===== config.mk =====
export PLATFORM = asap7
export DESIGN_NAME = cmul_rr_scheduler
export DESIGN_NICKNAME = d
export VERILOG_FILES = /design/src/rtl/cmul_rr_scheduler.sv
export SDC_FILE = /design/constraint.sdc
export NUM_CORES = 1
export LEC_CHECK = 0
export BUFFER_PORTS_ARGS = -buffer_cell BUFx2_ASAP7_75t_R
export CAP_MARGIN = 10
export CORE_AREA = 1.2 1.2 25.6 25.8
export CORNER = WC
export DETAILED_ROUTE_END_ITERATION = 7
export DIE_AREA = 0 0 26.8 27
export MAX_ROUTING_LAYER = M5
export PLACE_DENSITY_LB_ADDON = 0.15
export SYNTH_ARGS = -nofsm -noshare
export SYNTH_HDL_FRONTEND = slang
export SYNTH_SLANG_ARGS = --single-unit

===== constraint.sdc =====
# times in ps, capacitances in fF
create_clock -name clk -period 460 [get_ports clk]
set_input_delay 0 -clock clk [delete_from_list [all_inputs] [get_ports clk]]
set_output_delay 0 -clock clk [all_outputs]
set_load 10 [all_outputs]

===== src/rtl/cmul_rr_scheduler.sv =====
// cmul_rr_scheduler
//   Round-robin scheduler that shares one pipelined complex multiplier
//   among NUM_REQ requesters. Operand pairs are {real[63:32], imag[31:0]}.
//   One pair is issued per cycle at most. A source tag travels alongside
//   each operation through the multiplier latency. The whole pipeline
//   freezes while a result is held off by the consumer.
//
// Optional feature macro: CMUL_MODE_SEL_EN
//   When it is defined, the block adds per-requester multiply-mode select:
//   req_conj in, mul_conj out, and res_conj out aligned with res_valid.
//   When it is undefined, the multiplier is fixed conjugate-conjugate.
//
// Ports
//   clk, rst_n  clock (rising edge), asynchronous active-low reset
//   req_valid   per-requester operand pair valid
//   req_ready   one-hot grant (transfer on valid & ready)
//   req_a/req_b per-requester operands, requester i at [64*i +: 64]
//   mul_a/mul_b operands muxed from the winner to the multiplier
//   mul_ce      multiplier clock enable
//   mul_result  multiplier output
//   res_valid   result valid; res_ready is the consumer accept
//   res_data    mul_result passed through
//   res_tag     index of the requester that issued the result
//   busy        one or more operations in flight
module cmul_rr_scheduler #(
  parameter int unsigned NUM_REQ     = 4,
  parameter int unsigned MUL_LATENCY = 8
) (
  input  logic                       clk,
  input  logic                       rst_n,
  input  logic [NUM_REQ-1:0]         req_valid,
  output logic [NUM_REQ-1:0]         req_ready,
  input  logic [NUM_REQ*64-1:0]      req_a,
  input  logic [NUM_REQ*64-1:0]      req_b,
`ifdef CMUL_MODE_SEL_EN
  input  logic [NUM_REQ-1:0]         req_conj,
  output logic                       mul_conj,
  output logic                       res_conj,
`endif
  output logic [63:0]                mul_a,
  output logic [63:0]                mul_b,
  output logic                       mul_ce,
  input  logic [63:0]                mul_result,
  output logic                       res_valid,
  input  logic                       res_ready,
  output logic [63:0]                res_data,
  output logic [$clog2(NUM_REQ)-1:0] res_tag,
  output logic                       busy
);

  localparam int unsigned TAG_W = $clog2(NUM_REQ);

  logic [TAG_W-1:0]       ptr;
  logic [TAG_W-1:0]       win;
  logic [TAG_W-1:0]       idx;
  logic [TAG_W-1:0]       sel;
  logic                   found;
  logic                   any_valid;
  logic                   issue;
  logic [MUL_LATENCY-1:0] vld_sr;
  logic [TAG_W-1:0]       tag_sr [MUL_LATENCY];
`ifdef CMUL_MODE_SEL_EN
  logic [MUL_LATENCY-1:0] conj_sr;
`endif

  // Backpressure on a pending result freezes the multiplier and all tracking.
  assign mul_ce    = !(res_valid && !res_ready);
  assign any_valid = |req_valid;
  assign issue     = mul_ce && any_valid;

  // Round-robin search starting just after the last winner, wrapping.
  always_comb begin
    win   = ptr;
    found = 1'b0;
    idx   = '0;
    for (int unsigned k = 1; k <= NUM_REQ; k++) begin
      idx = TAG_W'((32'(ptr) + k) % NUM_REQ);
      if (!found && req_valid[idx]) begin
        win   = idx;
        found = 1'b1;
      end
    end
  end

  // Grant only while running and out of reset, so held requests are not consumed.
  assign req_ready = (issue && rst_n) ? (NUM_REQ'(1) << win) : '0;

  // With no request, ptr still names the last winner, so its operands hold.
  assign sel = any_valid ? win : ptr;

  // Operand mux onto the shared multiplier.
  always_comb begin
    mul_a = '0;
    mul_b = '0;
`ifdef CMUL_MODE_SEL_EN
    mul_conj = 1'b0;
`endif
    for (int i = 0; i < int'(NUM_REQ); i++) begin
      if (TAG_W'(i) == sel) begin
        mul_a = req_a[i*64 +: 64];
        mul_b = req_b[i*64 +: 64];
`ifdef CMUL_MODE_SEL_EN
        mul_conj = req_conj[i];
`endif
      end
    end
  end

  // Pointer and valid/tag shift registers, advancing only with the multiplier.
  always_ff @(posedge clk or negedge rst_n) begin
    if (!rst_n) begin
      ptr    <= TAG_W'(NUM_REQ - 1);
      vld_sr <= '0;
      for (int unsigned i = 0; i < MUL_LATENCY; i++) begin
        tag_sr[i] <= '0;
      end
`ifdef CMUL_MODE_SEL_EN
      conj_sr <= '0;
`endif
    end else if (mul_ce) begin
      if (issue) begin
        ptr <= win;
      end
      vld_sr[0] <= issue;
      tag_sr[0] <= issue ? win : '0;
`ifdef CMUL_MODE_SEL_EN
      conj_sr[0] <= issue ? mul_conj : 1'b0;
`endif
      for (int unsigned i = 1; i < MUL_LATENCY; i++) begin
        vld_sr[i] <= vld_sr[i-1];
        tag_sr[i] <= tag_sr[i-1];
`ifdef CMUL_MODE_SEL_EN
        conj_sr[i] <= conj_sr[i-1];
`endif
      end
    end
  end

  assign res_valid = vld_sr[MUL_LATENCY-1];
  assign res_tag   = tag_sr[MUL_LATENCY-1];
  assign res_data  = mul_result;
  assign busy      = |vld_sr;
`ifdef CMUL_MODE_SEL_EN
  assign res_conj  = conj_sr[MUL_LATENCY-1];
`endif

endmodule


===== asap7_excerpts/config.mk =====
# From asap7/config.mk (excerpt)
# A value set with ?= is a default, which the design's own settings replace.
export DONT_USE_CELLS          = *x1p*_ASAP7* *xp*_ASAP7*
export DONT_USE_CELLS          += SDF* ICG*
export MIN_ROUTING_LAYER       ?= M2
export MIN_CLK_ROUTING_LAYER   ?= M4
export MAX_ROUTING_LAYER       ?= M7

===== asap7_excerpts/tech.lef =====
# From asap7/lef/asap7_tech_1x_201209.lef (excerpt)
LAYER M1
  TYPE ROUTING ;
  DIRECTION VERTICAL ;
  PITCH 0.036 ;
  WIDTH 0.018 ;
END M1
LAYER M2
  TYPE ROUTING ;
  DIRECTION HORIZONTAL ;
  WIDTH 0.018 ;
  PITCH 0.045 0.036 ;
END M2
LAYER M3
  TYPE ROUTING ;
  DIRECTION VERTICAL ;
  PITCH 0.036 ;
  WIDTH 0.018 ;
END M3
LAYER M4
  TYPE ROUTING ;
  DIRECTION HORIZONTAL ;
  PITCH 0.048 ;
  WIDTH 0.024 ;
END M4
LAYER M5
  TYPE ROUTING ;
  DIRECTION VERTICAL ;
  PITCH 0.048 ;
  WIDTH 0.024 ;
END M5
LAYER M6
  TYPE ROUTING ;
  DIRECTION HORIZONTAL ;
  PITCH 0.064 ;
  WIDTH 0.032 ;
END M6
LAYER M7
  TYPE ROUTING ;
  DIRECTION VERTICAL ;
  PITCH 0.064 ;
  WIDTH 0.032 ;
  TYPE ROUTING ;
  DIRECTION VERTICAL ;
END M7
# From asap7/lef/asap7sc7p5t_28_R_1x_220121a.lef (excerpt)
SITE asap7sc7p5t
  CLASS CORE ;
  SIZE 0.054 BY 0.270 ;
END asap7sc7p5t

===== asap7_excerpts/setRC.tcl =====
# From asap7/setRC.tcl (excerpt)
# Resistance in kohm and capacitance in fF, per um of wire. Final timing uses extracted values instead.
set_layer_rc -layer M2 -resistance 4.62311E-02 -capacitance 1.84542E-01
set_layer_rc -layer M3 -resistance 3.63251E-02 -capacitance 1.53955E-01
set_layer_rc -layer M4 -resistance 2.03083E-02 -capacitance 1.89434E-01
set_layer_rc -layer M5 -resistance 1.93005E-02 -capacitance 1.71593E-01
set_layer_rc -layer M6 -resistance 1.18619E-02 -capacitance 1.76146E-01
set_layer_rc -layer M7 -resistance 1.25311E-02 -capacitance 1.47030E-01
set_wire_rc -signal -resistance 3.23151E-02 -capacitance 1.73323E-01
set_wire_rc -clock -resistance 5.13971E-02 -capacitance 1.44549E-01

===== asap7_excerpts/cells.lib =====
/* An excerpt, not the whole library; the values are those that the flow read. It holds, for a
   selection of cell families, the type with the most total area after synthesis. Some cells of the
   worst setup path after layout are included. Some of that path's arcs have their delay table, with
   only the index points near the path's slews and loads. Of an arc's conditions, only those that
   set its delay on the path are kept. Further tables are examples, with their first few index
   points only. All files have the units and conditions of the first. Other cells, attributes and
   tables are omitted. */
/* asap7/lib/NLDM/asap7sc7p5t_AO_RVT_SS_nldm_211120.lib.gz */
library (asap7sc7p5t_AO_RVT_SS_nldm_211120) {
  delay_model : table_lookup;
  capacitive_load_unit (1,ff);
  leakage_power_unit : "1pW";
  time_unit : "1ps";
  voltage_unit : "1V";
  nom_temperature : 100;
  nom_voltage : 0.63;
  operating_conditions (PVT_0P63V_100C) {
    process : 1;
    temperature : 100;
    voltage : 0.63;
  }
  lu_table_template (delay_template_7x7_x1) {
    variable_1 : input_net_transition;
    variable_2 : total_output_net_capacitance;
  }
  cell (AO21x1_ASAP7_75t_R) {
    area : 0.08748;
    pin (Y) {
      direction : output;
      function : "(A1 * A2) + (B)";
      timing () {
        related_pin : "B";
        timing_sense : positive_unate;
        timing_type : combinational;
        when : "(!A1 * A2)";
        cell_fall (delay_template_7x7_x1) {
          index_1 ("10, 20");
          index_2 ("0.72, 1.44, 2.88, 5.76");
          values ( \
            "32.5565, 37.1781, 45.1118, 59.6041", \
            "34.9007, 39.5338, 47.4676, 61.9615" \
          );
        }
      }
    }
    pin (A1) {
      direction : input;
      capacitance : 0.514506;
      rise_capacitance : 0.514506;
      fall_capacitance : 0.50706;
    }
    pin (A2) {
      direction : input;
      capacitance : 0.528252;
      rise_capacitance : 0.528014;
      fall_capacitance : 0.528252;
    }
    pin (B) {
      direction : input;
      capacitance : 0.529141;
      rise_capacitance : 0.525341;
      fall_capacitance : 0.529141;
    }
  }
  cell (AO221x1_ASAP7_75t_R) {
    area : 0.1458;
    leakage_power () {
      value : 1552.65;
    }
    pin (Y) {
      direction : output;
      function : "(A1 * A2) + (B1 * B2) + (C)";
    }
    pin (A1) {
      direction : input;
      capacitance : 0.437155;
      rise_capacitance : 0.434319;
      fall_capacitance : 0.437155;
    }
    pin (A2) {
      direction : input;
      capacitance : 0.404668;
      rise_capacitance : 0.403759;
      fall_capacitance : 0.404668;
    }
    pin (B1) {
      direction : input;
      capacitance : 0.483656;
      rise_capacitance : 0.483545;
      fall_capacitance : 0.483656;
    }
    pin (B2) {
      direction : input;
      capacitance : 0.451061;
      rise_capacitance : 0.451061;
      fall_capacitance : 0.44697;
    }
    pin (C) {
      direction : input;
      capacitance : 0.447895;
      rise_capacitance : 0.443705;
      fall_capacitance : 0.447895;
    }
  }
}
/* asap7/lib/NLDM/asap7sc7p5t_INVBUF_RVT_SS_nldm_220122.lib.gz */
library (asap7sc7p5t_INVBUF_RVT_SS_nldm_211120) {
  lu_table_template (delay_template_7x7_x1) {
    variable_1 : input_net_transition;
    variable_2 : total_output_net_capacitance;
  }
  cell (BUFx10_ASAP7_75t_R) {
    area : 0.20412;
    pin (Y) {
      direction : output;
      function : "A";
      timing () {
        related_pin : "A";
        timing_sense : positive_unate;
        timing_type : combinational;
        cell_fall (delay_template_7x7_x1) {
          index_1 ("20, 40");
          index_2 ("11.52, 23.04");
          values ( \
            "42.1007, 49.3961", \
            "49.647, 57.0122" \
          );
        }
      }
    }
    pin (A) {
      direction : input;
      capacitance : 1.12356;
      rise_capacitance : 1.12356;
      fall_capacitance : 1.12334;
    }
  }
}
/* asap7/lib/NLDM/asap7sc7p5t_OA_RVT_SS_nldm_211120.lib.gz */
library (asap7sc7p5t_OA_RVT_SS_nldm_211120) {
  lu_table_template (delay_template_7x7_x1) {
    variable_1 : input_net_transition;
    variable_2 : total_output_net_capacitance;
  }
  cell (OA21x2_ASAP7_75t_R) {
    area : 0.10206;
    leakage_power () {
      value : 2495.68;
    }
    pin (Y) {
      direction : output;
      function : "(A1 * B) + (A2 * B)";
      timing () {
        related_pin : "A2";
        timing_sense : positive_unate;
        timing_type : combinational;
        cell_fall (delay_template_7x7_x1) {
          index_1 ("20, 40");
          index_2 ("1.44, 2.88");
          values ( \
            "40.2472, 45.5464", \
            "46.4492, 51.7218" \
          );
        }
      }
    }
    pin (A1) {
      direction : input;
      capacitance : 0.513005;
      rise_capacitance : 0.508331;
      fall_capacitance : 0.513005;
    }
    pin (A2) {
      direction : input;
      capacitance : 0.542924;
      rise_capacitance : 0.542924;
      fall_capacitance : 0.542145;
    }
    pin (B) {
      direction : input;
      capacitance : 0.531608;
      rise_capacitance : 0.531608;
      fall_capacitance : 0.525547;
    }
  }
}
/* asap7/lib/NLDM/asap7sc7p5t_SEQ_RVT_SS_nldm_220123.lib */
library (asap7sc7p5t_SEQ_RVT_SS_nldm_220123) {
  lu_table_template (delay_template_7x7) {
    variable_1 : input_net_transition;
    variable_2 : total_output_net_capacitance;
  }
  cell (DFFASRHQNx1_ASAP7_75t_R) {
    area : 0.37908;
    pin (QN) {
      direction : output;
      function : "IQN";
      timing () {
        related_pin : "CLK";
        timing_sense : non_unate;
        timing_type : rising_edge;
        cell_fall (delay_template_7x7) {
          index_1 ("10, 20, 40, 80");
          index_2 ("0.72, 1.44");
          values ( \
            "82.1774, 91.5516", \
            "85.879, 95.2297", \
            "92.7843, 102.134", \
            "103.8, 113.186" \
          );
        }
      }
    }
    pin (CLK) {
      direction : input;
      capacitance : 0.433982;
      rise_capacitance : 0.433982;
      fall_capacitance : 0.433396;
    }
    pin (D) {
      direction : input;
      capacitance : 0.527811;
      rise_capacitance : 0.527811;
      fall_capacitance : 0.521693;
    }
    pin (RESETN) {
      direction : input;
      capacitance : 0.704025;
      rise_capacitance : 0.704025;
      fall_capacitance : 0.701066;
    }
    pin (SETN) {
      direction : input;
      capacitance : 1.02641;
      rise_capacitance : 1.02641;
      fall_capacitance : 1.0259;
    }
    ff (IQN,IQNN) {
      clear : "!SETN";
      clocked_on : "CLK";
      next_state : "!D";
      preset : "!RESETN";
    }
  }
}
/* asap7/lib/NLDM/asap7sc7p5t_SIMPLE_RVT_SS_nldm_211120.lib.gz */
library (asap7sc7p5t_SIMPLE_RVT_SS_nldm_211120) {
  lu_table_template (delay_template_7x7_x1) {
    variable_1 : input_net_transition;
    variable_2 : total_output_net_capacitance;
  }
  power_lut_template (power_template_7x7_x1) {
    variable_1 : input_transition_time;
    variable_2 : total_output_net_capacitance;
  }
  cell (AND3x1_ASAP7_75t_R) {
    area : 0.08748;
    leakage_power () {
      value : 1507.8;
    }
    pin (Y) {
      direction : output;
      function : "(A * B * C)";
      timing () {
        related_pin : "C";
        timing_sense : positive_unate;
        timing_type : combinational;
        cell_fall (delay_template_7x7_x1) {
          index_1 ("10, 20, 40");
          index_2 ("0.72, 1.44");
          values ( \
            "23.9155, 27.985", \
            "27.5578, 31.6213", \
            "34.0864, 38.1808" \
          );
        }
      }
      internal_power () {
        related_pin : "C";
        rise_power (power_template_7x7_x1) {
          index_1 ("5, 10");
          index_2 ("0.72, 1.44, 2.88");
          values ( \
            "0.080771, 0.0837725, 0.0868587", \
            "0.0788434, 0.0817782, 0.0848613" \
          );
        }
      }
    }
    pin (A) {
      direction : input;
      capacitance : 0.548668;
      rise_capacitance : 0.547046;
      fall_capacitance : 0.548668;
    }
    pin (B) {
      direction : input;
      capacitance : 0.511133;
      rise_capacitance : 0.511133;
      fall_capacitance : 0.501984;
    }
    pin (C) {
      direction : input;
      capacitance : 0.510343;
      rise_capacitance : 0.510343;
      fall_capacitance : 0.499426;
    }
  }
}

Word level (Yosys, flattened, before mapping)

Cells that the tools add are included.

$add $sub $neg: 4
Magnitude comparators: 4
Eq/ne operators: 3
Shift-type cells: 1
Muxes and demuxes: 26
Bitwise gates (word level): 1
Reduce and logical (&&, ||, !) cells: 15

Operators with widths:

| cell                                                | number |
|---|---|
| two-way mux 64 bit                                  | 8 |
| < comparator 2 x 3 -> 1 bit (second input constant) | 4 |
| two-way mux 2 bit                                   | 6 |
| binary-select mux 1 bit (select 2 bit)              | 4 |
| OR reduction 8 bit                                  | 1 |
| two-way mux 1 bit                                   | 7 |
| logical AND 1 bit                                   | 6 |
| zero test 1 bit                                     | 5 |
| adder 2 x 1 -> 2 bit (second input constant)        | 2 |
| adder 2 bit (second input constant)                 | 2 |
| == test 2 bit (first input constant)                | 2 |
| two-way mux 4 bit                                   | 1 |
| OR reduction 4 bit                                  | 1 |
| left shift 1 x 2 -> 4 bit (first input constant)    | 1 |
| == test 1 x 2 -> 1 bit (first input constant)       | 1 |
| zero test 2 bit                                     | 1 |
| AND reduction 2 bit                                 | 1 |
| NOT 1 bit                                           | 1 |

Bits in registers: 26
Input port bits: 583

Longest topological paths before layout

Depth after elaboration: 19
Gate-level depth with buffers: 7
Mapped depth without buffers: 5

Least setup slack after synthesis

No wires, ideal clock.

Path kind: register to output
From: register ptr[0]
To: output req_ready[2]
Arrival: 457.4 ps
Slack: 2.6 ps
Cell stages (with the launch flop): 7
Path buffers: 2
Cells stage by stage: DFFASRHQNx1 > AND2x2 > OR3x1 > NAND2x2 > BUFx3 > BUFx3 > AND4x1

Word-level cells in the longest chain between the ends: 15
Elaborated cells on any way between the ends: 27
Classes of those cells: add/sub (4); shift (1); mux (16); reduce/logical (6)

RTL lines:

| element                                 | line | RTL |
|---|---|---|
| start, declared                         | 53   | `logic [TAG_W-1:0] ptr;` |
| start signal, assigned                  | 112  | `ptr <= TAG_W'(NUM_REQ - 1);` |
| start signal, assigned                  | 122  | `ptr <= win;` |
| adder 2 x 1 -> 2 bit                    | 77   | `idx = TAG_W'((32'(ptr) + k) % NUM_REQ);` |
| binary-select mux 1 bit (select 2 bit)  | 78   | `if (!found && req_valid[idx]) begin` |
| two-way mux 1 bit (not written as such) | 78   |  |
| two-way mux 1 bit                       | 78   |  |
| zero test 1 bit                         | 78   |  |
| logical AND 1 bit                       | 78   |  |
| two-way mux 1 bit                       | 78   |  |
| zero test 1 bit                         | 78   |  |
| logical AND 1 bit                       | 78   |  |
| two-way mux 1 bit                       | 78   |  |
| zero test 1 bit                         | 78   |  |
| logical AND 1 bit                       | 78   |  |
| two-way mux 2 bit *                     | 78   |  |
| left shift 1 x 2 -> 4 bit *             | 86   | `assign req_ready = (issue && rst_n) ? (NUM_REQ'(1) << win) : '0;` |
| two-way mux 4 bit *                     | 86   |  |
| end, declared                           | 32   | `output logic [NUM_REQ-1:0] req_ready,` |

Mark *: on every way between the ends. The rest lies on a longest branch, timed or not. The select of a mux whose other input is x is not followed.

Worst setup path after layout

From: register ptr[0]
To: output mul_b[38]

Word-level cells in the longest chain between the ends: 19
Elaborated cells on any way between the ends: 34
Classes of those cells: add/sub (4); eq/ne (3); mux (20); reduce/logical (7)

RTL lines:

| element                                 | line | RTL |
|---|---|---|
| adder 2 x 1 -> 2 bit                    | 77   |  |
| binary-select mux 1 bit (select 2 bit)  | 78   |  |
| two-way mux 1 bit (not written as such) | 78   |  |
| two-way mux 1 bit                       | 78   |  |
| zero test 1 bit                         | 78   |  |
| logical AND 1 bit                       | 78   |  |
| two-way mux 1 bit                       | 78   |  |
| zero test 1 bit                         | 78   |  |
| logical AND 1 bit                       | 78   |  |
| two-way mux 1 bit                       | 78   |  |
| zero test 1 bit                         | 78   |  |
| logical AND 1 bit                       | 78   |  |
| two-way mux 2 bit                       | 78   |  |
| two-way mux 2 bit *                     | 89   | `assign sel = any_valid ? win : ptr;` |
| zero test 2 bit                         | 99   | `if (TAG_W'(i) == sel) begin` |
| two-way mux 64 bit (3 in a row)         | 99   |  |
| two-way mux 64 bit *                    | 99   |  |
| end, declared                           | 41   | `output logic [63:0] mul_b,` |

Marked as above.

The excerpt's cells in the synthesized netlist

Cells by type:

| cell             | number | area of all instances (um^2) |
|---|---|---|
| AND3x1           | 256    | 22.395 |
| AO221x1          | 128    | 18.662 |
| OA21x2           | 134    | 13.676 |
| AO21x1           | 131    | 11.460 |
| DFFASRHQNx1      | 26     | 9.856 |
| other types (18) | 270    | 21.476 |
| all cells        | 945    | 97.526 |

Worst setup path after layout, arc by arc

With extracted wires. A load is pins plus wire; the timer also models wire resistance, so a delay can differ from the table's value at that load.

Path kind: register to output
Clock arrival at the launching flip-flop: 65.0 ps

Arcs:

| cell        | arc       | edges        | wire delay to the input (ps) | slew at the input (ps) | load capacitance (fF) | cell delay (ps) |
|---|---|---|---|---|---|---|
| DFFASRHQNx1 | CLK -> QN | rise -> fall | 0.0                          | 25.8                   | 1.25                  | 94.7 |
| AND2x2      | A -> Y    | fall -> fall | 0.1                          | 41.8                   | 1.24                  | 42.2 |
| OR3x2       | C -> Y    | fall -> fall | 0.1                          | 14.7                   | 5.60                  | 72.2 |
| BUFx6f      | A -> Y    | fall -> fall | 0.2                          | 45.2                   | 10.18                 | 43.9 |
| BUFx10      | A -> Y    | fall -> fall | 1.5                          | 27.4                   | 21.34                 | 48.6 |
| AND3x1      | C -> Y    | fall -> fall | 3.2                          | 39.2                   | 0.58                  | 33.0 |
| AO21x1      | B -> Y    | fall -> fall | 0.0                          | 11.7                   | 1.57                  | 38.2 |
| OA21x2      | A2 -> Y   | fall -> fall | 0.2                          | 23.7                   | 0.77                  | 38.9 |
| BUFx3       | A -> Y    | fall -> fall | 0.1                          | 14.3                   | 10.32                 | 44.1 |

Arrival: 527.5 ps
Required time: 460.0 ps
Slack: -67.5 ps

==> flow_summary.ini <==
[critical_path]
cp-end-kind = output port
critPathArrivalTime_ps = 528
start_kind = flop
cp_top_family = simple AND/OR/NAND/NOR gates
cp_slowest_cell = DFFASRHQNx1
crit_path_start = ptr[0]
worst_ep_required_time_ps = 460
endpoint = mul_b[38]
cp.depth = 8
rrSetupSlack_ps = 55
crit_type = flop to output port
cpPeakStageDelay_ps = 95
cp_num_buf_inv = 3
rr_endpoint = tag_sr[14]
r2r-start = ptr[0]
r2r_cells = 8
crit_path_max_fanout = 31
cp_cell_sequence = AND2x2 > OR3x2 > BUFx6f > BUFx10 > AND3x1 > AO21x1 > OA21x2 > BUFx3

[timing]
fmaxAchievable_mhz = 1896
grt_setup_unrepaired = true
period_share = 1.147
setup-violations-final = 132
skew_ps = 2.847
relSlewSlack = 0.5237
finalSetupTns_ps = -7148
setup_ws_ps = -67.54
finalMaxSlewViolations = 0
finalHoldViolCount = 0
worstMarginPinSlew_ps = 152.4
min_period_ps = 527.5

[route]
wirelength_um = 5971
ant_nets = 0
wl_per_cell_um = 3.445
firstDrtPassIters = 5
num_vias = 13210
viasPerCell = 7.625
drt_iter0_markers = 581
drcViolationCount = 0

[clock_tree]
insertion_delay_ps = 65
clock_path_buffers = 2
numCtsBuffers = 3
htreeDepth = 1
clkSinkCount = 26
cts.clk_slew.worst_paths_ps = 26
cts_tree = done
clockRootBuffer = BUFx8

[min_path]
hp-class = input port to output port

[logic_synthesis]
synth_cells = 945
synth-seq-cells = 26
ys_seq_area_frac = 0.1011
syn_area_um2 = 97.53
syn_avg_cell_area_um2 = 0.1032
ys_types = 23
synth_warnings = 1

[cells_and_area]
area_growth_syn_to_layout_pct = 65.61
drive_gt1_frac = 0.6059
final_nets = 2138
final_util = 0.2729
design_area_um2 = 161.5
num_antenna_cells = 0

[die]
num_rows = 90
fp.dieW_um = 26.80
core_um2 = 591.8
die_y_um = 27
io_pins = 784
initial_core_util = 0.1648
die_area_um2 = 723.6

[global_routing]
grt_usage = 0.1193
grt_first_pass_wirelength_um = 8167
grt_start_max_net_pins = 48
overflow = 0
grt_pass1_vias = 12140

[place]
hpwl_um = 4903
finalWeightedCongestion = 0.6549
pre_cts_slack_ps = -17.99
place_area_um2 = 148.9
port_buffers = 655

[status]
outcome = complete, but fails checks
violations = setup timing

[run]
drv_cap = 0
## layout make-up
class                      count  area (um^2)
fill                        2924        430.3
multi-input combinational    713        72.80
timing repair buffer         776        71.54
sequential                    26        9.856
tap                          180        5.249
tie                           26        1.137
clock buffer                   3       0.5249
inverter                       9       0.4082
## layout by cell type (no fill, tap or decap), drive strengths merged
| cell type | n |
|---|---|
| BUF | 779 |
| AND3 | 256 |
| OA21 | 134 |
| AO21 | 131 |
| AO221 | 128 |
| DFFASRHQN | 26 |
| TIEHI | 26 |
| AND2 | 22 |
| AOI21 | 17 |
| NAND2 | 10 |
| INV | 9 |
| AND4 | 5 |
| NOR2 | 2 |
| OR3 | 2 |
| OR2 | 1 |
| OR4 | 1 |
| AND5 | 1 |
| AO22 | 1 |
| OAI21 | 1 |
| OAI22 | 1 |
## sequential cells by signal (all words and copies together) (netlist names)
register	count
ptr	2
res_tag	2
tag_sr	14
vld_sr	8
## stage by stage
| stage | instances | hold slack (ps) |
|---|---|---|
| floorplan | 970 | -42.84 |
| global placement | 1716 | 0.2352 |
| detailed placement | 1716 | 0.2352 |
| CTS | 1732 | 0.2352 |
| global route | 1733 | 0.08961 |
| finish | 1733 | 0.2045 |
## logic make-up after synthesis
| logic type | synth area share |
|---|---|
| compound gates | 0.4735 |
| simple gates | 0.2709 |
| buf+inv | 0.1541 |
| flops | 0.1011 |
| other cells | 0.0004485 |
## worst min path at each step
stage	start	endpoint	slack (ps)	depth (start not counted)
floorplan	rst_n	ptr[0]	-43	0
global placement	mul_result[13]	res_data[13]	0.2	0
detailed placement	mul_result[13]	res_data[13]	0.2	0
CTS	mul_result[13]	res_data[13]	0.2	0
global route	mul_result[13]	res_data[13]	0.09	0
finish	mul_result[40]	res_data[40]	0.2	0
## synth_stat cells
cell	n	share of area
AO21x1	131	0.12
AND5x1	1	0.0012
OA21x2	134	0.14
OR2x2	1	0.00090
DFFASRHQNx1	26	0.10
BUFx2	174	0.13
AO22x1	1	0.0013
TIEHIx1	1	0.00045
AND3x1	256	0.23
NAND2x2	1	0.0015
OR3x1	2	0.0018
NAND2x1	9	0.0081
AND4x1	5	0.0052
OR4x1	1	0.0010
OAI21x1	1	0.0012
BUFx3	21	0.019
NOR2x1	2	0.0018
BUFx4f	1	0.0012
AO221x1	128	0.19
AOI21x1	17	0.020
INVx1	9	0.0040
OAI22x1	1	0.0015
AND2x2	22	0.020
## layer usage
metal / track usage / wire (um)
M4: 0.05825 / 953
M6: - / 0
M2: 0.1890 / 2031
M5: 0.05079 / 623
M7: - / 0
M3: 0.1580 / 2363
## timing repair
action	in CTS	in global routing
hold buffers	3	0
pin swaps	13	18
cloned	3	1
endpoints found under the setup margin	132	132
resized for setup	285	86
endpoints found under the hold margin	7	0
setup buffers	7	0
Power is left out: the tool's default activity adds up to more than one toggle a clock period on the data nets, which glitch-free logic cannot reach.
